**config.mk**
```make
export PLATFORM = asap7
export DESIGN_NAME = lru_matrix_replacer
export DESIGN_NICKNAME = d
export VERILOG_FILES = /design/src/rtl/lru_pkg.sv /design/src/rtl/lru_victim_sel.sv /design/src/rtl/lru_matrix_replacer.sv
export SDC_FILE = /design/constraint.sdc
export NUM_CORES = 1
export LEC_CHECK = 0
export BUFFER_PORTS_ARGS = -buffer_cell BUFx4_ASAP7_75t_R
export CAP_MARGIN = 0
export CORE_UTILIZATION = 60
export CORNER = WC
export CTS_CLUSTER_DIAMETER = 50
export DETAILED_ROUTE_END_ITERATION = 12
export PLACE_DENSITY = 0.91
export REMOVE_ABC_BUFFERS = 1
export SLEW_MARGIN = 10
export SYNTH_ARGS = -nofsm -noshare
export SYNTH_HDL_FRONTEND = slang
export SYNTH_SLANG_ARGS = --single-unit
```
**constraint.sdc**
```tcl
# times in ps, capacitances in fF
create_clock -name clk -period 540 [get_ports clk]
set_clock_uncertainty 5 [all_clocks]
set_input_delay 27 -clock clk [delete_from_list [all_inputs] [get_ports clk]]
set_output_delay 27 -clock clk [all_outputs]
set_load 2 [all_outputs]
```
**src/rtl/lru_pkg.sv**
```systemverilog
// rtl/lru_pkg.sv - shared opcodes and helpers for the LRU replacement engines
package lru_pkg;

  localparam logic LRU_OP_TOUCH = 1'b0;
  localparam logic LRU_OP_INVAL = 1'b1;

  // Widest row the reset-order helper can produce (upper bound on WAYS).
  localparam int LRU_MAX_WAYS = 16;

  // Ceiling log2 for elaboration-time width derivation.
  function automatic int lru_clog2(input int n);
    int r;
    r = 0;
    for (int v = 1; v < n; v = v * 2) r++;
    return r;
  endfunction

  // Index width that never collapses to zero bits.
  function automatic int lru_idx_w(input int n);
    return (n <= 2) ? 1 : lru_clog2(n);
  endfunction

  // Reset row for a way: newer than every lower-index way, so way0 is LRU.
  function automatic logic [LRU_MAX_WAYS-1:0] lru_reset_row(input int way);
    logic [LRU_MAX_WAYS-1:0] row;
    row = '0;
    for (int j = 0; j < LRU_MAX_WAYS; j++) begin
      if (j < way) row[j] = 1'b1;
    end
    return row;
  endfunction

endpackage

```
**src/rtl/lru_victim_sel.sv**
```systemverilog
// rtl/lru_victim_sel.sv - combinational victim pick from an age matrix and lock mask
module lru_victim_sel
  import lru_pkg::*;
#(
  parameter int WAYS  = 4,
  parameter int WAY_W = lru_idx_w(WAYS)
) (
  input  logic [WAYS*WAYS-1:0] i_rows,
  input  logic [WAYS-1:0]      i_lock_mask,
  output logic [WAY_W-1:0]     o_way,
  output logic                 o_none
);

  logic [WAYS-1:0] w_unlocked;
  logic            w_found;

  assign w_unlocked = ~i_lock_mask;

  // Lowest unlocked way that is newer than no other unlocked way.
  always_comb begin
    o_way   = '0;
    o_none  = ~|w_unlocked;
    w_found = 1'b0;
    for (int v = 0; v < WAYS; v++) begin
      if (!w_found && w_unlocked[v] &&
          ((i_rows[v*WAYS +: WAYS] & w_unlocked) == '0)) begin
        o_way   = WAY_W'(v);
        w_found = 1'b1;
      end
    end
  end

endmodule

```
**src/rtl/lru_matrix_replacer.sv**
```systemverilog
// rtl/lru_matrix_replacer.sv - WAYS x SETS true-LRU matrix replacer with lock and allocate
module lru_matrix_replacer
  import lru_pkg::*;
#(
  parameter int WAYS  = 4,
  parameter int SETS  = 4,
  parameter int WAY_W = lru_idx_w(WAYS),
  parameter int SET_W = lru_idx_w(SETS)
) (
  input  logic             clk,
  input  logic             reset,
  input  logic             upd_valid,
  output logic             upd_ready,
  input  logic [SET_W-1:0] upd_set,
  input  logic [WAY_W-1:0] upd_way,
  input  logic             upd_op,
  input  logic             qry_valid,
  output logic             qry_ready,
  input  logic [SET_W-1:0] qry_set,
  input  logic             qry_alloc,
  input  logic [WAYS-1:0]  lock_mask,
  output logic             vic_valid,
  output logic [WAY_W-1:0] vic_way,
  output logic             vic_none
);

  // r_mat[s][i][j] = 1 when way i is more recent than way j in set s.
  logic [WAYS-1:0]      r_mat [SETS][WAYS];

  logic                 r_pend_valid;
  logic [SET_W-1:0]     r_pend_set;
  logic [WAY_W-1:0]     r_pend_way;
  logic                 r_vic_valid;
  logic [WAY_W-1:0]     r_vic_way;
  logic                 r_vic_none;

  logic                 w_upd_fire;
  logic                 w_qry_fire;
  logic                 w_upd_in_range;
  logic                 w_qry_in_range;
  logic [SET_W-1:0]     w_upd_set_idx;
  logic [SET_W-1:0]     w_qry_set_idx;
  logic [WAYS*WAYS-1:0] w_qry_rows;
  logic [WAY_W-1:0]     w_sel_way;
  logic                 w_sel_none;

  // New value of row i when way k is touched (made MRU) or invalidated (made LRU).
  function automatic logic [WAYS-1:0] f_upd_row(input logic [WAYS-1:0] row,
                                                input logic row_is_k,
                                                input logic [WAY_W-1:0] k,
                                                input logic op);
    logic [WAYS-1:0] oh;
    logic [WAYS-1:0] r;
    oh = {{(WAYS-1){1'b0}}, 1'b1} << k;
    if (row_is_k) r = (op == LRU_OP_TOUCH) ? ~oh : '0;
    else          r = (op == LRU_OP_TOUCH) ? (row & ~oh) : (row | oh);
    return r;
  endfunction

  // A pending allocate touch stalls only requests aimed at its own set.
  assign upd_ready = !(r_pend_valid && (upd_set == r_pend_set));
  assign qry_ready = !(r_pend_valid && (qry_set == r_pend_set));

  assign w_upd_fire     = upd_valid && upd_ready;
  assign w_qry_fire     = qry_valid && qry_ready;
  assign w_upd_in_range = (32'(upd_set) < 32'(SETS)) && (32'(upd_way) < 32'(WAYS));
  assign w_qry_in_range = (32'(qry_set) < 32'(SETS));
  assign w_upd_set_idx  = w_upd_in_range ? upd_set : '0;
  assign w_qry_set_idx  = w_qry_in_range ? qry_set : '0;

  // Flatten the queried set's rows for the selector (read-before-write).
  always_comb begin
    w_qry_rows = '0;
    for (int i = 0; i < WAYS; i++) begin
      w_qry_rows[i*WAYS +: WAYS] = r_mat[w_qry_set_idx][i];
    end
  end

  lru_victim_sel #(
    .WAYS  (WAYS),
    .WAY_W (WAY_W)
  ) u_victim_sel (
    .i_rows      (w_qry_rows),
    .i_lock_mask (lock_mask),
    .o_way       (w_sel_way),
    .o_none      (w_sel_none)
  );

  // Matrix storage: external update and allocate touch never target the same set.
  always_ff @(posedge clk or negedge reset) begin
    if (!reset) begin
      for (int s = 0; s < SETS; s++) begin
        for (int i = 0; i < WAYS; i++) begin
          r_mat[s][i] <= WAYS'(lru_reset_row(i));
        end
      end
    end else begin
      if (w_upd_fire && w_upd_in_range) begin
        for (int i = 0; i < WAYS; i++) begin
          r_mat[w_upd_set_idx][i] <= f_upd_row(r_mat[w_upd_set_idx][i],
                                               (i == int'(upd_way)), upd_way, upd_op);
        end
      end
      if (r_pend_valid) begin
        for (int i = 0; i < WAYS; i++) begin
          r_mat[r_pend_set][i] <= f_upd_row(r_mat[r_pend_set][i],
                                            (i == int'(r_pend_way)), r_pend_way,
                                            LRU_OP_TOUCH);
        end
      end
    end
  end

  // Registered victim response and the one-cycle pending allocate touch.
  always_ff @(posedge clk or negedge reset) begin
    if (!reset) begin
      r_vic_valid  <= 1'b0;
      r_vic_way    <= '0;
      r_vic_none   <= 1'b0;
      r_pend_valid <= 1'b0;
      r_pend_set   <= '0;
      r_pend_way   <= '0;
    end else begin
      r_vic_valid  <= w_qry_fire;
      r_pend_valid <= w_qry_fire && qry_alloc && w_qry_in_range && !w_sel_none;
      r_pend_set   <= w_qry_set_idx;
      r_pend_way   <= w_sel_way;
      if (w_qry_fire) begin
        r_vic_way  <= (w_qry_in_range && !w_sel_none) ? w_sel_way : '0;
        r_vic_none <= !w_qry_in_range || w_sel_none;
      end
    end
  end

  assign vic_valid = r_vic_valid;
  assign vic_way   = r_vic_way;
  assign vic_none  = r_vic_none;

endmodule

```
**asap7_excerpts/config.mk**
```make
# Some lines of asap7/config.mk
# The design's config.mk overrides what is set with ?=.
export DONT_USE_CELLS          = *x1p*_ASAP7* *xp*_ASAP7*
export DONT_USE_CELLS          += SDF* ICG*
export IO_PLACER_H             ?= M4
export IO_PLACER_V             ?= M5
export PLACE_DENSITY ?= 0.60
export MIN_ROUTING_LAYER       ?= M2
export MIN_CLK_ROUTING_LAYER   ?= M4
export MAX_ROUTING_LAYER       ?= M7
```
**asap7_excerpts/tech.lef**
```lef
# Some lines of asap7/lef/asap7_tech_1x_201209.lef
LAYER M1
  TYPE ROUTING ;
  DIRECTION VERTICAL ;
  PITCH 0.036 ;
  WIDTH 0.018 ;
END M1
LAYER M2
  TYPE ROUTING ;
  DIRECTION HORIZONTAL ;
  WIDTH 0.018 ;
  PITCH 0.045 0.036 ;
END M2
LAYER M3
  TYPE ROUTING ;
  DIRECTION VERTICAL ;
  PITCH 0.036 ;
  WIDTH 0.018 ;
END M3
LAYER M4
  TYPE ROUTING ;
  DIRECTION HORIZONTAL ;
  PITCH 0.048 ;
  WIDTH 0.024 ;
END M4
LAYER M5
  TYPE ROUTING ;
  DIRECTION VERTICAL ;
  PITCH 0.048 ;
  WIDTH 0.024 ;
END M5
LAYER M6
  TYPE ROUTING ;
  DIRECTION HORIZONTAL ;
  PITCH 0.064 ;
  WIDTH 0.032 ;
END M6
LAYER M7
  TYPE ROUTING ;
  DIRECTION VERTICAL ;
  PITCH 0.064 ;
  WIDTH 0.032 ;
  TYPE ROUTING ;
  DIRECTION VERTICAL ;
END M7
# Some lines of asap7/lef/asap7sc7p5t_28_R_1x_220121a.lef
SITE asap7sc7p5t
  CLASS CORE ;
  SIZE 0.054 BY 0.270 ;
END asap7sc7p5t
```
**asap7_excerpts/setRC.tcl**
```tcl
# Some lines of asap7/setRC.tcl
# kohm/um and fF/um, for estimates until the routed wires are extracted.
set_layer_rc -layer M2 -resistance 4.62311E-02 -capacitance 1.84542E-01
set_layer_rc -layer M3 -resistance 3.63251E-02 -capacitance 1.53955E-01
set_layer_rc -layer M4 -resistance 2.03083E-02 -capacitance 1.89434E-01
set_layer_rc -layer M5 -resistance 1.93005E-02 -capacitance 1.71593E-01
set_layer_rc -layer M6 -resistance 1.18619E-02 -capacitance 1.76146E-01
set_layer_rc -layer M7 -resistance 1.25311E-02 -capacitance 1.47030E-01
set_wire_rc -signal -resistance 3.23151E-02 -capacitance 1.73323E-01
set_wire_rc -clock -resistance 5.13971E-02 -capacitance 1.44549E-01
```
**asap7_excerpts/cells.lib**
```liberty
/* Parts of the Liberty data used for synthesis and timing (excerpt, values as in the source). It
   holds, for a selection of cell families, the type with the most total area after synthesis of the
   first run. Some cells of the worst setup path after synthesis of the first run are included.
   Delay tables are given for some arcs of that path, cut to the rows and columns near its slews and
   loads. Of an arc's conditions, only those that set its delay on the path are kept. Further tables
   are examples, with their first few index points only. Units and nominal conditions, the same in
   each file, are given once. Other cells, attributes and tables are omitted. */
/* asap7/lib/NLDM/asap7sc7p5t_AO_RVT_SS_nldm_211120.lib.gz */
library (asap7sc7p5t_AO_RVT_SS_nldm_211120) {
  delay_model : table_lookup;
  capacitive_load_unit (1,ff);
  leakage_power_unit : "1pW";
  time_unit : "1ps";
  voltage_unit : "1V";
  nom_temperature : 100;
  nom_voltage : 0.63;
  operating_conditions (PVT_0P63V_100C) {
    process : 1;
    temperature : 100;
    voltage : 0.63;
  }
  lu_table_template (delay_template_7x7_x1) {
    variable_1 : input_net_transition;
    variable_2 : total_output_net_capacitance;
  }
  power_lut_template (power_template_7x7_x1) {
    variable_1 : input_transition_time;
    variable_2 : total_output_net_capacitance;
  }
  cell (AO221x1_ASAP7_75t_R) {
    area : 0.1458;
    leakage_power () {
      value : 1552.65;
    }
    pin (Y) {
      direction : output;
      function : "(A1 * A2) + (B1 * B2) + (C)";
      timing () {
        related_pin : "C";
        timing_sense : positive_unate;
        timing_type : combinational;
        when : "(A1 * !A2 * !B1 * !B2)";
        cell_rise (delay_template_7x7_x1) {
          index_1 ("10, 20, 40");
          index_2 ("0.72, 1.44");
          values ( \
            "27.0407, 32.1572", \
            "30.7377, 35.8764", \
            "37.6827, 42.827" \
          );
        }
      }
      internal_power () {
        related_pin : "C";
        when : "(!A1 * !A2 * !B1 * !B2)";
        rise_power (power_template_7x7_x1) {
          index_1 ("5, 10, 20");
          index_2 ("0.72, 1.44");
          values ( \
            "0.0803944, 0.0831683", \
            "0.0791177, 0.0819606", \
            "0.0761658, 0.0785536" \
          );
        }
      }
    }
    pin (A1) {
      direction : input;
      capacitance : 0.437155;
    }
    pin (A2) {
      direction : input;
      capacitance : 0.404668;
    }
    pin (B1) {
      direction : input;
      capacitance : 0.483656;
    }
    pin (B2) {
      direction : input;
      capacitance : 0.451061;
    }
    pin (C) {
      direction : input;
      capacitance : 0.447895;
    }
  }
}
/* asap7/lib/NLDM/asap7sc7p5t_INVBUF_RVT_SS_nldm_220122.lib.gz */
library (asap7sc7p5t_INVBUF_RVT_SS_nldm_211120) {
  lu_table_template (delay_template_7x7_x1) {
    variable_1 : input_net_transition;
    variable_2 : total_output_net_capacitance;
  }
  cell (BUFx6f_ASAP7_75t_R) {
    area : 0.1458;
    pin (Y) {
      direction : output;
      function : "A";
      timing () {
        related_pin : "A";
        timing_sense : positive_unate;
        timing_type : combinational;
        cell_fall (delay_template_7x7_x1) {
          index_1 ("20, 40");
          index_2 ("2.88, 5.76");
          values ( \
            "28.8082, 32.1925", \
            "35.6888, 39.0962" \
          );
        }
      }
    }
    pin (A) {
      direction : input;
      capacitance : 1.11924;
    }
  }
}
/* asap7/lib/NLDM/asap7sc7p5t_SEQ_RVT_SS_nldm_220123.lib */
library (asap7sc7p5t_SEQ_RVT_SS_nldm_220123) {
  lu_table_template (delay_template_7x7) {
    variable_1 : input_net_transition;
    variable_2 : total_output_net_capacitance;
  }
  power_lut_template (passive_power_template_7x1) {
    variable_1 : input_transition_time;
  }
  cell (DFFASRHQNx1_ASAP7_75t_R) {
    area : 0.37908;
    leakage_power () {
      value : 4004.39;
    }
    pin (QN) {
      direction : output;
      function : "IQN";
      timing () {
        related_pin : "CLK";
        timing_sense : non_unate;
        timing_type : rising_edge;
        cell_rise (delay_template_7x7) {
          index_1 ("5, 10, 20");
          index_2 ("2.88, 5.76");
          values ( \
            "97.0244, 119.339", \
            "98.8772, 121.191", \
            "102.605, 124.919" \
          );
        }
      }
    }
    pin (CLK) {
      direction : input;
      capacitance : 0.433982;
      internal_power () {
        when : "(!D * !RESETN * !SETN * !QN)";
        rise_power (passive_power_template_7x1) {
          index_1 ("5, 10");
          values ( \
            "0.212268, 0.210696" \
          );
        }
      }
    }
    pin (D) {
      direction : input;
      capacitance : 0.527811;
    }
    pin (RESETN) {
      direction : input;
      capacitance : 0.704025;
    }
    pin (SETN) {
      direction : input;
      capacitance : 1.02641;
    }
    ff (IQN,IQNN) {
      clear : "!SETN";
      clocked_on : "CLK";
      next_state : "!D";
      preset : "!RESETN";
    }
  }
}
/* asap7/lib/NLDM/asap7sc7p5t_SIMPLE_RVT_SS_nldm_211120.lib.gz */
library (asap7sc7p5t_SIMPLE_RVT_SS_nldm_211120) {
  lu_table_template (delay_template_7x7_x1) {
    variable_1 : input_net_transition;
    variable_2 : total_output_net_capacitance;
  }
  cell (AND4x2_ASAP7_75t_R) {
    area : 0.11664;
    pin (Y) {
      direction : output;
      function : "(A * B * C * D)";
      timing () {
        related_pin : "D";
        timing_sense : positive_unate;
        timing_type : combinational;
        cell_fall (delay_template_7x7_x1) {
          index_1 ("10, 20");
          index_2 ("2.88, 5.76");
          values ( \
            "33.5245, 41.3417", \
            "37.0086, 44.8322" \
          );
        }
      }
    }
    pin (A) {
      direction : input;
      capacitance : 0.551918;
    }
    pin (B) {
      direction : input;
      capacitance : 0.510145;
    }
    pin (C) {
      direction : input;
      capacitance : 0.506516;
    }
    pin (D) {
      direction : input;
      capacitance : 0.524189;
    }
  }
  cell (NOR2x1_ASAP7_75t_R) {
    area : 0.08748;
    leakage_power () {
      value : 1352.53;
    }
    pin (Y) {
      direction : output;
      function : "(!A * !B)";
      timing () {
        related_pin : "B";
        timing_sense : negative_unate;
        timing_type : combinational;
        cell_rise (delay_template_7x7_x1) {
          index_1 ("10, 20");
          index_2 ("0.72, 1.44");
          values ( \
            "13.4956, 18.2622", \
            "16.5138, 21.2471" \
          );
        }
      }
    }
    pin (A) {
      direction : input;
      capacitance : 0.940205;
    }
    pin (B) {
      direction : input;
      capacitance : 0.955654;
    }
  }
  cell (OR2x2_ASAP7_75t_R) {
    area : 0.08748;
    pin (Y) {
      direction : output;
      function : "(A) + (B)";
      timing () {
        related_pin : "B";
        timing_sense : positive_unate;
        timing_type : combinational;
        cell_fall (delay_template_7x7_x1) {
          index_1 ("20, 40, 80");
          index_2 ("1.44, 2.88");
          values ( \
            "38.7949, 44.0292", \
            "45.0362, 50.2291", \
            "54.9314, 60.3567" \
          );
        }
      }
    }
    pin (A) {
      direction : input;
      capacitance : 0.473034;
    }
    pin (B) {
      direction : input;
      capacitance : 0.486821;
    }
  }
  cell (XNOR2x2_ASAP7_75t_R) {
    area : 0.16038;
    pin (Y) {
      direction : output;
      function : "(A * B) + (!A * !B)";
      timing () {
        related_pin : "A";
        timing_sense : negative_unate;
        timing_type : combinational;
        when : "!B";
        cell_fall (delay_template_7x7_x1) {
          index_1 ("40, 80, 160, 320");
          index_2 ("1.44, 2.88");
          values ( \
            "62.1239, 67.681", \
            "70.9354, 76.5282", \
            "83.8612, 89.4026", \
            "102.893, 108.437" \
          );
        }
      }
    }
    pin (A) {
      direction : input;
      capacitance : 0.902191;
    }
    pin (B) {
      direction : input;
      capacitance : 0.858791;
    }
  }
}
```
# Word-level counts from Yosys, hierarchy flattened
# Index checks and enable logic that the tools add are counted.
# word_totals
register_bits	73
in_bits	16
out_inout_bits	6
# op_classes
order_cmp	5
eq_ne	8
shift	2
mux	63
bitwise	22
reduce_logical	28
# op_table
operator	n
bitwise mux 64 bit	8
demux 16 bit (select 2 bit)	8
two-way mux 16 bit	8
two-way mux 64 bit	2
binary-select mux 16 bit (select 2 bit)	3
two-way mux 4 bit	23
bitwise AND 4 bit	12
two-way mux 12 bit	2
zero test 4 bit	4
two-way mux 8 bit	2
bitwise OR 4 bit	4
logical AND 1 bit	15
NOT 4 bit	3
>= comparator 3 bit, second input constant	3
NOT 2 -> 3 bit	3
== test 2 bit, first input constant	4
<< shifter 1 x 2 -> 4 bit, first input constant	2
zero test 1 bit	6
less-than comparator 3 x 1 -> 1 bit, second input constant	2
two-way mux 2 bit	3
== test 1 x 2 -> 1 bit, first input constant	2
== test 2 bit	2
zero test 2 bit	2
two-way mux 1 bit	4
OR reduction 4 bit	1

# Depth between registers and ports, before layout
# Gate-level depths: netlist of the first run.
# depth
ltp_word	21
mapped_depth	10

# Modules after synthesis
# From an unflattened synthesis of the first run, not the netlist that was laid out.
# unflattened
hier_cells	679
area_unflattened_um2	86.212
# by_module_without_submodules
module	n_inst	cells_per_inst	area_each_um2
lru_matrix_replacer	1	654	83.587
lru_victim_sel	1	25	2.624

# Worst setup path before layout of the first run
# Ideal clock, no wire load.
# synth_timing
path_type	flip-flop to flip-flop
from	register r_pend_set[0]
to	register r_mat[29] in the netlist's numbering
setup_ps	35.9
t_arrival_ps	439.2
setup_slack_ps	59.9
stages_incl_launch_ff	10
period_less_slack_ps	480.1
path_cell_list	DFFASRHQNx1 XNOR2x2 OR3x1 BUFx6f AND4x2 OR2x2 BUFx12f BUFx12f NOR2x1 AO221x1
# synth_rtl
element	line	text
start: declaration	lru_matrix_replacer.sv:31	logic [SET_W-1:0] r_pend_set;
start signal: assignment	lru_matrix_replacer.sv:126	r_pend_set <= w_qry_set_idx;
== test 2 bit *	lru_matrix_replacer.sv:61	assign upd_ready = !(r_pend_valid && (upd_set == r_pend_set));
logical AND 1 bit *	lru_matrix_replacer.sv:61	
zero test 1 bit *	lru_matrix_replacer.sv:61	
via upd_ready	lru_matrix_replacer.sv:13	output logic upd_ready,
logical AND 1 bit *	lru_matrix_replacer.sv:64	assign w_upd_fire = upd_valid && upd_ready;
two-way mux 64 bit *	lru_matrix_replacer.sv:98	if (w_upd_fire && w_upd_in_range) begin
bitwise mux 64 bit (4 in series)	lru_matrix_replacer.sv:106	r_mat[r_pend_set][i] <= f_upd_row(r_mat[r_pend_set][i],
two-way mux 64 bit *	lru_matrix_replacer.sv:104	if (r_pend_valid) begin
end signal: indexed assignment	lru_matrix_replacer.sv:94	r_mat[s][i] <= WAYS'(lru_reset_row(i));
end signal: indexed assignment	lru_matrix_replacer.sv:100	r_mat[w_upd_set_idx][i] <= f_upd_row(r_mat[w_upd_set_idx][i],
end signal: indexed assignment	lru_matrix_replacer.sv:106	
end: declaration	lru_matrix_replacer.sv:28	logic [WAYS-1:0] r_mat [SETS][WAYS];
# Mark *: on every way through the listed nets, which the timed path passes. The rest lies on a longest branch. The select of a mux whose other input is x is not followed.
# A chain may end at the register's enable or synchronous reset.

# Worst setup path in the final report of the first run
# layout_timing
from	register r_pend_set[1]
to	output qry_ready
# layout_via
elab_chain_cells	3
# layout_rtl
element	line	text
== test 2 bit	lru_matrix_replacer.sv:62	assign qry_ready = !(r_pend_valid && (qry_set == r_pend_set));
logical AND 1 bit	lru_matrix_replacer.sv:62	
zero test 1 bit	lru_matrix_replacer.sv:62	
end: declaration	lru_matrix_replacer.sv:18	output logic qry_ready,
# No other way between the ends.

# The excerpt's cells in the synthesized netlist of the first run
# synth_cell_usage
cell	n	total_area_um2
DFFASRHQNx1	73	27.673
AO221x1	69	10.060
NOR2x1	93	8.136
BUFx6f	8	1.166
OR2x2	9	0.787
XNOR2x2	3	0.481
AND4x2	4	0.467
other types (27)	381	35.079
all cells	640	83.850

# Cell delays on the worst setup path before layout of the first run
# Ideal clock, no wire load.
# synth_launch
path_type	flip-flop to flip-flop
launch_clock_arrival_ps	0.0
# synth_path_arcs
cell	arc	edges	in_slew_ps	fanout	load_cap_fF	cell_delay_ps	t_out_ps
DFFASRHQNx1	CLK to QN	rise to rise	0.0	6	4.35	106.5	106.5
XNOR2x2	A to Y	rise to fall	81.9	1	0.51	67.6	174.2
OR3x1	C to Y	fall to fall	15.6	1	1.12	48.5	222.6
BUFx6f	A to Y	fall to fall	23.3	5	4.05	31.3	254.0
AND4x2	D to Y	fall to fall	14.3	8	3.89	37.8	291.8
OR2x2	B to Y	fall to fall	25.7	1	2.17	43.2	335.0
BUFx12f	A to Y	fall to fall	21.4	7	7.90	30.8	365.8
BUFx12f	A to Y	fall to fall	14.8	10	9.54	29.5	395.3
NOR2x1	B to Y	fall to rise	16.2	1	0.44	13.5	408.9
AO221x1	C to Y	rise to rise	22.9	1	0.53	30.4	439.2
# synth_capture
t_arrival_ps	439.2
required_time_ps	499.1
setup_slack_ps	59.9

==> metrics.log, run 1 <==
INFO  metric area_growth = 8.02%
INFO  metric grt_setup_unrepaired = no
INFO  metric ys_seq_elements = 73
INFO  metric post-cts-setup-buffer-count = 0
INFO  metric netlist_instances = 640
INFO  metric timing.final.crit_share = 93.1%
INFO  metric post_drt_wl_per_cell = 2.69 um
INFO  metric worst_hold_slack = -0.530 ps
INFO  metric design_power_total = between 0.0004 and 0.0005 W
INFO  metric gr-total-overflow = 0
INFO  metric r2r-start = r_pend_set[0]
INFO  metric design.final.nets = 742
INFO  metric routed_length_on_m2 = around 640 um
INFO  metric post_synth.cell_area_avg = between 0.1 and 0.15 um^2
INFO  metric violations = hold timing
INFO  metric regToRegSetupSlack = ~65 ps
INFO  metric total_wirelength = ~2200 um
INFO  metric total_leakage_power = around 800 nW
INFO  metric tritoncts.num_buffers = 9
INFO  metric r2r_cells = 6
INFO  metric distinct_cell_type_count_of_the_synthesized_netlist = 34
INFO  metric path_clk_slew = ~37 ps
INFO  metric maxClockFrequency = around 2000 MHz
INFO  metric placementRows = 43
INFO  metric dr_total_vias = about 7000
INFO  metric design.core.area = 137 um^2
INFO  metric floorplan.initialDensity = between 60% and 70%
INFO  metric cp_data_required_time = between 500 and 600 ps
INFO  metric finalHoldViolCount = 3
INFO  metric slew_headroom = between 30 and 40%
INFO  metric cts_root_buffer = BUFx4_ASAP7_75t_R
INFO  metric drc_errors_left = 0
INFO  metric end_kind = output pin
INFO  metric sequential_element_share_of_the_synthesized_area = between 30 and 40%
INFO  metric criticalPathCategory = reg -> out
INFO  metric detail_route.first_pass.iterations = 4
INFO  metric maxCapViolCount = 0
INFO  metric final_layout_size_suffix_gt1_share = around 28%
INFO  metric drt_iter0_markers = 306
INFO  metric max_stage_delay = about 110 ps
INFO  metric crit_slowest_cell = DFFASRHQNx1_ASAP7_75t_R
INFO  metric count_of_pins_over_their_slew_limit = 0
INFO  metric grt_usage = 13.9%
INFO  metric antenna-diode-count = 0
INFO  metric crit_fanout = 32
INFO  metric numClockSinks = 73
INFO  metric grt_pass1_vias = approximately 6200
INFO  metric critPathTopFamily = buffers and inverters
INFO  metric die_h = 13.8 um
INFO  metric worst_setup_path_start_kind = flip-flop
INFO  metric clk-insertion-delay-late = 96 ps
INFO  metric wl_m3 = around 1100 um
INFO  metric die-area = approximately 190 um^2
INFO  metric design.portCount = 22
INFO  metric crit-reg2reg-capture = r_mat[61]
INFO  metric final.min_clock_period = 503 ps
INFO  metric globalplace.congestion = slightly below 0.7
INFO  metric cts-htree-levels = 3
INFO  metric fillerInstances = 667
INFO  metric cts_tree = built
INFO  metric postLayoutCellArea = just over 90 um^2
INFO  metric setup_total_negative_slack = 0 ps
INFO  metric cp.buffers_inverters = 2
INFO  metric irDropWorstVdd = around 2.6 mV
INFO  metric die_width = around 14 um
INFO  metric grt_first_pass_wirelength = about 3300 um
INFO  metric cp_data_arrival_time = between 400 and 500 ps
INFO  metric instance_area_at_placement = slightly below 90 um^2
INFO  metric io_buffer_count = 21
INFO  metric holdCritPathClass = in -> async
INFO  metric timing_worst_slew_pin_value = between 200 and 250 ps
INFO  metric detailedPlacementHpwl = 1460 um
INFO  metric maximum_number_of_pins_on_one_net_before_global_route_repair = between 40 and 50
INFO  metric setup_viol_count_final = 0
INFO  metric ys.warnings.count = 1
INFO  metric detail-route-antenna-nets = 0
INFO  metric clock_tree.buffer_depth = 2
INFO  metric power_density = about 5500 nW/um^2
INFO  metric run_status = complete, but fails checks
INFO  metric path_cells = BUFx3, XNOR2x2, OR3x1, BUFx4
INFO  metric m4WireLength = approximately 420 um
INFO  metric post_synth_instance_area = around 84 um^2
INFO  metric drt-vias-per-instance = ~8.6
[stage by stage]
step	std cells	worst slack, ps	utilization, %
CTS	816	40.2	66.3
detailed placement	790	73.8	64.4
global route	816	23.4	66.3
floorplan	662	-183	-
global placement	790	75.3	64.4
finish	816	37.3	66.3
[cell usage in the layout, fill, tap and decap left out]
master,n
AND2x2_ASAP7_75t_R,27
AOI21x1_ASAP7_75t_R,2
AND4x1_ASAP7_75t_R,3
OAI21x1_ASAP7_75t_R,3
BUFx3_ASAP7_75t_R,3
OR3x1_ASAP7_75t_R,11
XOR2x2_ASAP7_75t_R,2
AO222x2_ASAP7_75t_R,3
NAND2x1_ASAP7_75t_R,63
OA22x2_ASAP7_75t_R,3
NOR2x1_ASAP7_75t_R,93
OR2x2_ASAP7_75t_R,9
BUFx4_ASAP7_75t_R,30
MAJx2_ASAP7_75t_R,4
AO32x1_ASAP7_75t_R,1
AOI221x1_ASAP7_75t_R,4
INVx6_ASAP7_75t_R,1
OR4x1_ASAP7_75t_R,3
INVx3_ASAP7_75t_R,2
BUFx10_ASAP7_75t_R,2
XNOR2x1_ASAP7_75t_R,1
BUFx8_ASAP7_75t_R,1
DFFASRHQNx1_ASAP7_75t_R,73
BUFx2_ASAP7_75t_R,28
AOI22x1_ASAP7_75t_R,7
AND3x1_ASAP7_75t_R,4
TIEHIx1_ASAP7_75t_R,73
AO21x1_ASAP7_75t_R,50
AO221x1_ASAP7_75t_R,69
OA211x2_ASAP7_75t_R,52
XNOR2x2_ASAP7_75t_R,3
AND4x2_ASAP7_75t_R,4
BUFx6f_ASAP7_75t_R,1
AO22x1_ASAP7_75t_R,5
INVx1_ASAP7_75t_R,64
OA21x2_ASAP7_75t_R,25
AO33x2_ASAP7_75t_R,1
[how the worst max path moves through the flow]
stage | startpoint | endpoint | slack, ps | cells past startpoint
3_5_place_dp | qry_set[1] | r_pend_way[0] | 74 | 8
2_1_floorplan | r_pend_set[1] | r_mat[16] | -183 | 5
3_3_place_gp | qry_set[1] | r_pend_way[0] | 75 | 8
6_report | r_pend_set[1] | qry_ready | 37 | 4
4_1_cts | r_pend_set[1] | qry_ready | 40 | 4
5_1_grt | r_pend_set[1] | qry_ready | 23 | 4
[logic make-up (layout without fill, tap and decap cells)]
family	count (synthesis)	count (layout)	share of synthesized area, %
compound gates	225	225	32.6
simple gates	217	217	22.9
buf+inv	114	132	9.65
flops	73	73	33.0
xor+xnor	6	6	1.17
fa+ha+maj	4	4	0.626
other cells	1	73	0.0522
[tightest hold or removal path, stage by stage]
cell               delay [ps]
BUFx2_ASAP7_75t_R          19
BUFx2_ASAP7_75t_R          23
BUFx4_ASAP7_75t_R          68
[layer usage]
layer  global-route usage [%]  vias to the layer above  part of all wire (%)
M1                          -                     2397                     -
M2                       32.2                     3689                    29
M3                       28.4                      836                    48
M4                       4.25                       97                    19
M5                       3.25                        0                   3.2
M6                          0                        0                     0
M7                          0                        -                     0
[Yosys cell counts (all sizes together)]
| master | instances | share of area, % |
|---|---|---|
| AND2 | 27 | 2.8 |
| AND3 | 4 | 0.42 |
| AND4 | 7 | 0.92 |
| AO21 | 50 | 5.2 |
| AO22 | 5 | 0.78 |
| AO221 | 69 | 12 |
| AO222 | 3 | 0.63 |
| AO32 | 1 | 0.14 |
| AO33 | 1 | 0.17 |
| AOI21 | 2 | 0.28 |
| AOI22 | 7 | 1.2 |
| AOI221 | 4 | 0.97 |
| BUF | 50 | 6.3 |
| DFFASRHQN | 73 | 33 |
| INV | 64 | 3.3 |
| MAJ | 4 | 0.63 |
| NAND2 | 63 | 6.6 |
| NOR2 | 93 | 9.7 |
| OA21 | 25 | 3.0 |
| OA211 | 52 | 7.2 |
| OA22 | 3 | 0.52 |
| OAI21 | 3 | 0.42 |
| OR2 | 9 | 0.94 |
| OR3 | 11 | 1.1 |
| OR4 | 3 | 0.37 |
| TIEHI | 1 | 0.052 |
| XNOR2 | 4 | 0.78 |
| XOR2 | 2 | 0.38 |
[registers in the layout (all words and copies together) (netlist names)]
signal and count:
r_pend_valid 1, vic_way 2, r_pend_set 2, vic_valid 1, r_pend_way 2, r_mat 64, vic_none 1
[power by group]
group | internal [W] | total [W] | switching, W
clock | 0.0000427 | 0.0000880 | 0.0000453
combinational | 0.000110 | 0.000212 | 0.000101
sequential | 0.000153 | 0.000198 | 0.0000450
[area by class of cell]
class	instances	area (um^2)	area share, %
Multi-Input combinational cell	452	48.0	53.0
Timing Repair Buffer	53	4.59	5.07
Tie cell	73	3.19	3.53
Sequential cell	73	27.7	30.6
Clock buffer	12	1.50	1.66
Tap cell	86	2.51	2.77
Clock inverter	3	0.262	0.290
Inverter	64	2.80	3.09
[repair_timing]
item,4_1_cts,5_1_grt
endpoints found under the hold margin,50,0
endpoints found under the setup margin,0,0
gates resized for setup,0,0
hold buffers,11,0
Note: power is estimated with default switching activity, not from simulation.
==> run 2, diff against run 1 <==
Settings changed: CTS_BUF_LIST set to BUFx16f_ASAP7_75t_R.
==> run 2 against run 1 <==
Compared with the run above:
- the run now ends clean
- worst setup slack better by 27 ps
- core utilization is 0.66 points higher
- count of clock-buffer cells in the layout is 3 lower
- via count hardly changed
- maximum frequency is 5.7% higher
- critical endpoint is now r_mat[47]
- largest power group unchanged
==> metrics.log, run 2 (synthesized netlist as in run 1, its figures left out) <==
INFO  metric tritoncts.num_buffers = 9 (unchanged)
INFO  metric run_status = completed (was complete, but fails checks)
INFO  metric die-area = 191 um^2 (unchanged)
INFO  metric worst_setup_path_start_kind = flip-flop (unchanged)
INFO  metric final.min_clock_period = 476 ps (was 503 ps)
INFO  metric die_width = 13.8 um (unchanged)
INFO  metric cts-htree-levels = 3 (unchanged)
INFO  metric launch_point_of_the_critical_path = r_pend_set[1] (unchanged)
INFO  metric post_drt_wl_per_cell = 2.73 um (was 2.69 um)
INFO  metric finalWorstSetupSlack = 64.5 ps (was 37.3 ps)
INFO  metric maxCapViolCount = 0 (unchanged)
INFO  metric end_kind = flip-flop (was output pin)
INFO  metric timing_worst_slew_pin_value = 222 ps (was 204 ps)
INFO  metric drt_iter0_markers = 372 (was 306)
INFO  metric gr-total-overflow = 0 (unchanged)
INFO  metric post_cts_resize_count = 0 (unchanged)
INFO  metric regToRegSetupSlack = 64 ps (was 65 ps)
INFO  metric grt_first_pass_wirelength = 3340 um (about the same)
INFO  metric total_wirelength = 2210 um (was 2200 um)
INFO  metric path_clk_slew = 15 ps (was 37 ps)
INFO  metric total_leakage_power = 813 nW (was 784 nW)
INFO  metric maxClockFrequency = 2100 MHz (was 1990 MHz)
INFO  metric r2r-start = r_pend_set[1] (was r_pend_set[0])
INFO  metric highest-signal-layer = M6 (was M5)
INFO  metric cp_data_arrival_time = 525 ps (was 471 ps)
INFO  metric crit_slowest_cell = DFFASRHQNx1_ASAP7_75t_R (unchanged)
INFO  metric most-common-layout-cells = 93 x NOR2x1_ASAP7_75t_R, 73 x DFFASRHQNx1_ASAP7_75t_R, 73 x TIEHIx1_ASAP7_75t_R, 69 x AO221x1_ASAP7_75t_R, 64 x INVx1_ASAP7_75t_R (unchanged)
INFO  metric detail-route-antenna-nets = 0 (unchanged)
INFO  metric count_of_pins_over_their_slew_limit = 0 (unchanged)
INFO  metric critPathTopFamily = simple AND/OR/NAND/NOR gates (was buffers and inverters)
INFO  metric drt-vias-per-instance = 8.69 (was 8.60)
INFO  metric final_common_cell = NOR2x1_ASAP7_75t_R (unchanged)
INFO  metric wl_m3 = 1070 um (was 1060 um)
INFO  metric holdCritPathClass = in -> async (unchanged)
INFO  metric globalplace.congestion = 0.675 (unchanged)
INFO  metric cp-endpoint = r_mat[47] (was qry_ready)
INFO  metric max_flop_register = r_mat (unchanged)
INFO  metric crit-reg2reg-capture = r_mat[47] (was r_mat[61])
INFO  metric max_stage_delay = 103 ps (was 108 ps)
INFO  metric grt_pass1_vias = 6190 (was 6234)
INFO  metric antenna-diode-count = 0 (unchanged)
INFO  metric largest_register_ff_count = 64 (unchanged)
INFO  metric final_layout_size_suffix_gt1_share = 26.6% (was 27.5%)
INFO  metric irDropWorstVdd = 3.09 mV (was 2.60 mV)
INFO  metric grt_setup_unrepaired = no (unchanged)
INFO  metric pre_cts_ws = 73.8 ps (unchanged)
INFO  metric timing.final.crit_share = 88.1% (was 93.1%)
INFO  metric m4WireLength = 416 um (was 422 um)
INFO  metric cp_num_cells = 6 (was 4)
INFO  metric criticalPathCategory = reg -> reg (was reg -> out)
INFO  metric finalHoldViolCount = 0 (was 3)
INFO  metric power_density = 6100 nW/um^2 (was 5500 nW/um^2)
INFO  metric setup_total_negative_slack = 0 ps (unchanged)
INFO  metric finalCoreUtilization = 66.9% (was 66.3%)
INFO  metric placementRows = 43 (unchanged)
INFO  metric dr_total_vias = 7013 (was 7019)
INFO  metric clock_tree.buffer_depth = 2 (unchanged)
INFO  metric die_h = 13.8 um (unchanged)
INFO  metric routed_length_on_m2 = 639 um (was 641 um)
INFO  metric cp.buffers_inverters = 0 (was 2)
INFO  metric cts_tree = built (unchanged)
INFO  metric floorplan.initialDensity = 61.4% (unchanged)
INFO  metric numClockSinks = 73 (unchanged)
INFO  metric cp_data_required_time = 589 ps (was 508 ps)
INFO  metric maximum_number_of_pins_on_one_net_before_global_route_repair = 52 (was 44)
INFO  metric crit_fanout = 16 (was 32)
INFO  metric drc_errors_left = 0 (unchanged)
INFO  metric detail_route.first_pass.iterations = 4 (unchanged)
INFO  metric area_growth = 9.09% (was 8.02%)
INFO  metric slew_headroom = 30.7% (was 36.1%)
INFO  metric design.core.area = 137 um^2 (unchanged)
INFO  metric grt_usage = 14.0% (was 13.9%)
INFO  metric design.portCount = 22 (unchanged)
INFO  metric r2r_cells = 6 (unchanged)
INFO  metric design.final.nets = 733 (was 742)
INFO  metric detailedPlacementHpwl = 1460 um (unchanged)
INFO  metric io_buffer_count = 21 (unchanged)
INFO  metric path_cells = XNOR2x1, OR3x1, AND4x2, OR2x2, NOR2x1, AO221x1 (was BUFx3, XNOR2x2, OR3x1, BUFx4)
INFO  metric setup_viol_count_final = 0 (unchanged)
INFO  metric cts_root_buffer = BUFx16f_ASAP7_75t_R (was BUFx4_ASAP7_75t_R)
INFO  metric clk-insertion-delay-late = 67 ps (was 96 ps)
-- run 2: cell types whose count changed in the layout (fill, tap and decap cells not counted) --
cell and delta:
BUFx4_ASAP7_75t_R -9, BUFx8_ASAP7_75t_R -1, INVx2_ASAP7_75t_R +3, BUFx2_ASAP7_75t_R -9, BUFx16f_ASAP7_75t_R +9, BUFx10_ASAP7_75t_R -2
-- run 2: worst min path at each step --
| stage | cells past startpoint | slack, ps | start | endpoint |
|---|---|---|---|---|
| 6_report | 1 | 4 | reset | r_mat[12] |
| 3_5_place_dp | 1 | 61 | qry_set[0] | r_pend_set[0] |
| 4_1_cts | 1 | 4 | reset | r_mat[26] |
| 5_1_grt | 1 | 7 | reset | r_mat[12] |
| 2_1_floorplan | 0 | -21 | reset | r_mat[0] |
| 3_3_place_gp | 1 | 61 | qry_set[0] | r_pend_set[0] |
-- run 2: what timing repair did --
item                                   in CTS  in global routing
endpoints found under the hold margin       2                  0
hold buffers                                2                  0
setup buffers                               0                  0
-- run 2: where the power goes --
part	internal, W	total (W)	switching, W	leakage, nW
combinational	0.000110	0.000211	0.000101	577
sequential	0.000154	0.000200	0.0000451	166
clock	0.0000925	0.000148	0.0000550	70.0
-- run 2: per-stage QoR --
step                power (W)  instance area (um^2)  hold WS, ps  cells
floorplan            0.000361                  81.7        -20.8    662
global placement     0.000399                  88.0         60.8    790
detailed placement   0.000405                  88.0         61.4    790
CTS                  0.000553                  91.5         4.45    807
global route         0.000572                  91.5         7.32    807
finish               0.000558                  91.5         3.78    807
-- run 2: metal layers --
layer	global-route usage, %	up-vias
M6	0	0
M3	28.3	856
M1	-	2378
M2	32.1	3680
M7	0	-
M5	3.94	2
M4	3.90	97
-- run 2: worst reg2reg max path: cells and delay by family (launching register included) --
kind / cells / stage delay [ps]
flops: 1 / 103
xor+xnor: 1 / 42
compound gates: 1 / 54
simple gates: 4 / 260
-- run 2: final cells by class --
class                      instances  area, um^2
fill                             639        45.2
clock buffer                       9        2.89
multi-input combinational        452        48.0
clock inverter                     6       0.437
tap                               86        2.51
inverter                          64        2.80
timing repair buffer              44        3.94
tie                               73        3.19
sequential                        73        27.7
==> run 3, diff against run 2 <==
Settings changed: CORE_MARGIN set to 1, PLACE_DENSITY 0.91 to 0.8.
==> run 3 against run 2 <==
Compared with the run above:
- first-iteration DRC count down 22%
- core utilization grew 0.18 points
- critical endpoint is now r_mat[15]
- final area is 0.27% higher
- register-to-register slack worse by 28 ps
- via count decreased by 1.3%
- count of clock-buffer cells in the layout unchanged
- maximum frequency fell by 5.6%
- worst setup slack worse by 28 ps
- combinational power hardly changed
- clock power hardly changed
- worst hold slack improved by 8.9 ps
- critical path depth is the same
==> metrics.log, run 3 (synthesized netlist as in run 1, its figures left out) <==
INFO  metric path_clk_slew = 16 ps (was 15 ps)
INFO  metric detail-route-antenna-nets = 0 (unchanged)
INFO  metric antenna-diode-count = 0 (unchanged)
INFO  metric clk-insertion-delay-late = 67 ps (about the same)
INFO  metric placementRows = 43 (unchanged)
INFO  metric fillerInstances = 742 (was 639)
INFO  metric cp.buffers_inverters = 1 (was 0)
INFO  metric grt_setup_unrepaired = no (unchanged)
INFO  metric max_flop_register = r_mat (unchanged)
INFO  metric design.core.area = 137 um^2 (unchanged)
INFO  metric final_common_cell = NOR2x1_ASAP7_75t_R (unchanged)
INFO  metric grt_first_pass_wirelength = 3360 um (was 3340 um)
INFO  metric design_power_total = 0.000559 W (was 0.000558 W)
INFO  metric finalWorstSetupSlack = 36.3 ps (was 64.5 ps)
INFO  metric irDropWorstVdd = 2.89 mV (was 3.09 mV)
INFO  metric max_stage_delay = 106 ps (was 103 ps)
INFO  metric drt-vias-per-instance = 8.55 (was 8.69)
INFO  metric total_leakage_power = 817 nW (was 813 nW)
INFO  metric pre_cts_ws = 49.0 ps (was 73.8 ps)
INFO  metric seq_area = 27.7 um^2 (unchanged)
INFO  metric criticalPathCategory = reg -> reg (unchanged)
INFO  metric drc_errors_left = 0 (unchanged)
INFO  metric multi_input_area = 48.0 um^2 (unchanged)
INFO  metric final_layout_size_suffix_gt1_share = 26.9% (was 26.6%)
INFO  metric critPathTopFamily = simple AND/OR/NAND/NOR gates (unchanged)
INFO  metric globalplace.congestion = 0.629 (was 0.675)
INFO  metric regToRegSetupSlack = 36 ps (was 64 ps)
INFO  metric dr_total_vias = 6923 (was 7013)
INFO  metric design.portCount = 22 (unchanged)
INFO  metric timing_worst_slew_pin_value = 234 ps (was 222 ps)
INFO  metric maximum_number_of_pins_on_one_net_before_global_route_repair = 51 (was 52)
INFO  metric area_growth = 9.39% (was 9.09%)
INFO  metric finalHoldViolCount = 0 (unchanged)
INFO  metric cts_tree = built (unchanged)
INFO  metric worst_hold_slack = 12.7 ps (was 3.78 ps)
INFO  metric numClockSinks = 73 (unchanged)
INFO  metric setup_total_negative_slack = 0 ps (unchanged)
INFO  metric gr-total-overflow = 0 (unchanged)
INFO  metric die_width = 13.8 um (unchanged)
INFO  metric crit_fanout = 20 (was 16)
INFO  metric drt_iter0_markers = 292 (was 372)
INFO  metric end_kind = flip-flop (unchanged)
INFO  metric power_density = 6100 nW/um^2 (about the same)
INFO  metric timing.final.crit_share = 93.3% (was 88.1%)
INFO  metric slew_headroom = 27.0% (was 30.7%)
INFO  metric worst_setup_path_start_kind = flip-flop (unchanged)
INFO  metric cts_root_buffer = BUFx16f_ASAP7_75t_R (unchanged)
INFO  metric cts-htree-levels = 3 (unchanged)
INFO  metric post_cts_resize_count = 0 (unchanged)
INFO  metric worst_path_most_repeated_cell = NOR2x1_ASAP7_75t_R
INFO  metric cp_data_required_time = 588 ps (was 589 ps)
INFO  metric final.min_clock_period = 504 ps (was 476 ps)
INFO  metric grt_pass1_vias = 6093 (was 6190)
INFO  metric maxClockFrequency = 1990 MHz (was 2100 MHz)
INFO  metric most-common-layout-cells = 93 x NOR2x1_ASAP7_75t_R, 73 x DFFASRHQNx1_ASAP7_75t_R, 73 x TIEHIx1_ASAP7_75t_R, 69 x AO221x1_ASAP7_75t_R, 64 x INVx1_ASAP7_75t_R (unchanged)
INFO  metric largest_register_ff_count = 64 (unchanged)
INFO  metric grt_usage = 14.2% (was 14.0%)
INFO  metric floorplan.initialDensity = 61.4% (unchanged)
INFO  metric post_drt_wl_per_cell = 2.78 um (was 2.73 um)
INFO  metric maxCapViolCount = 0 (unchanged)
INFO  metric die_h = 13.8 um (unchanged)
INFO  metric setup_viol_count_final = 0 (unchanged)
INFO  metric die-area = 191 um^2 (unchanged)
INFO  metric tritoncts.num_buffers = 9 (unchanged)
INFO  metric detail_route.first_pass.iterations = 4 (unchanged)
INFO  metric run_status = completed (unchanged)
INFO  metric count_of_pins_over_their_slew_limit = 0 (unchanged)
INFO  metric cp_data_arrival_time = 552 ps (was 525 ps)
INFO  metric design.final.nets = 735 (was 733)
INFO  metric holdCritPathClass = in -> reg (was in -> async)
INFO  metric crit_slowest_cell = DFFASRHQNx1_ASAP7_75t_R (unchanged)
INFO  metric io_buffer_count = 21 (unchanged)
INFO  metric clock_tree.buffer_depth = 2 (unchanged)
INFO  metric path_cells = BUFx3, NOR2x1, AND2x2, OR2x2, NOR2x1, AO221x1 (was XNOR2x1, OR3x1, AND4x2, OR2x2, NOR2x1, AO221x1)
INFO  metric detailedPlacementHpwl = 1490 um (was 1460 um)
INFO  metric total_wirelength = 2260 um (was 2210 um)
==> run 3: metal layers <==
metal  global-route usage (%)  vias to the layer above  routed length [um]
M1                          -                     2383                   -
M2                       31.8                     3676                 681
M3                       29.0                      764                1110
M4                       4.64                       94                 388
M5                       4.04                        4                  74
M6                          0                        2                   3
M7                          0                        -                   0
==> run 3: power by group <==
part	total (W)	internal, W	leakage, nW	switching, W
combinational	0.000212	0.000110	581	0.000101
clock	0.000148	0.0000923	69.7	0.0000558
sequential	0.000199	0.000154	166	0.0000445
==> run 3: layout make-up <==
class,instances,area share [%]
Clock inverter,7,0.493
Clock buffer,9,3.15
Timing Repair Buffer,46,4.55
Tap cell,86,2.73
Tie cell,73,3.48
Inverter,64,3.05
Sequential cell,73,30.2
Multi-Input combinational cell,452,52.4
==> run 3: path summary, 6_finish.rpt <==
| check | start | endpoint | depth (start not counted) |
|---|---|---|---|
| min in group asynchronous | reset | r_mat[60] | 2 |
| max | r_pend_set[1] | r_mat[15] | 6 |
| min | qry_valid | vic_valid | 2 |
| max reg2reg | r_pend_set[1] | r_mat[15] | 6 |
| min reg2reg | vic_way[0] | vic_way[0] | 2 |
| max in group asynchronous | reset | r_mat[62] | 3 |
==> run 3: metrics by stage <==
stage | util (%) | cell area (um^2) | instances
2_1_floorplan | - | 81.7 | 662
3_3_place_gp | 64.5 | 88.2 | 791
3_5_place_dp | 64.5 | 88.2 | 791
4_1_cts | 67.1 | 91.6 | 809
5_1_grt | 67.1 | 91.7 | 810
6_report | 67.1 | 91.7 | 810
==> run 3: what timing repair did <==
item                      in CTS  in global routing
setup buffers                  0                  0
hold endpoints to repair       2                  3
hold buffers                   2                  1
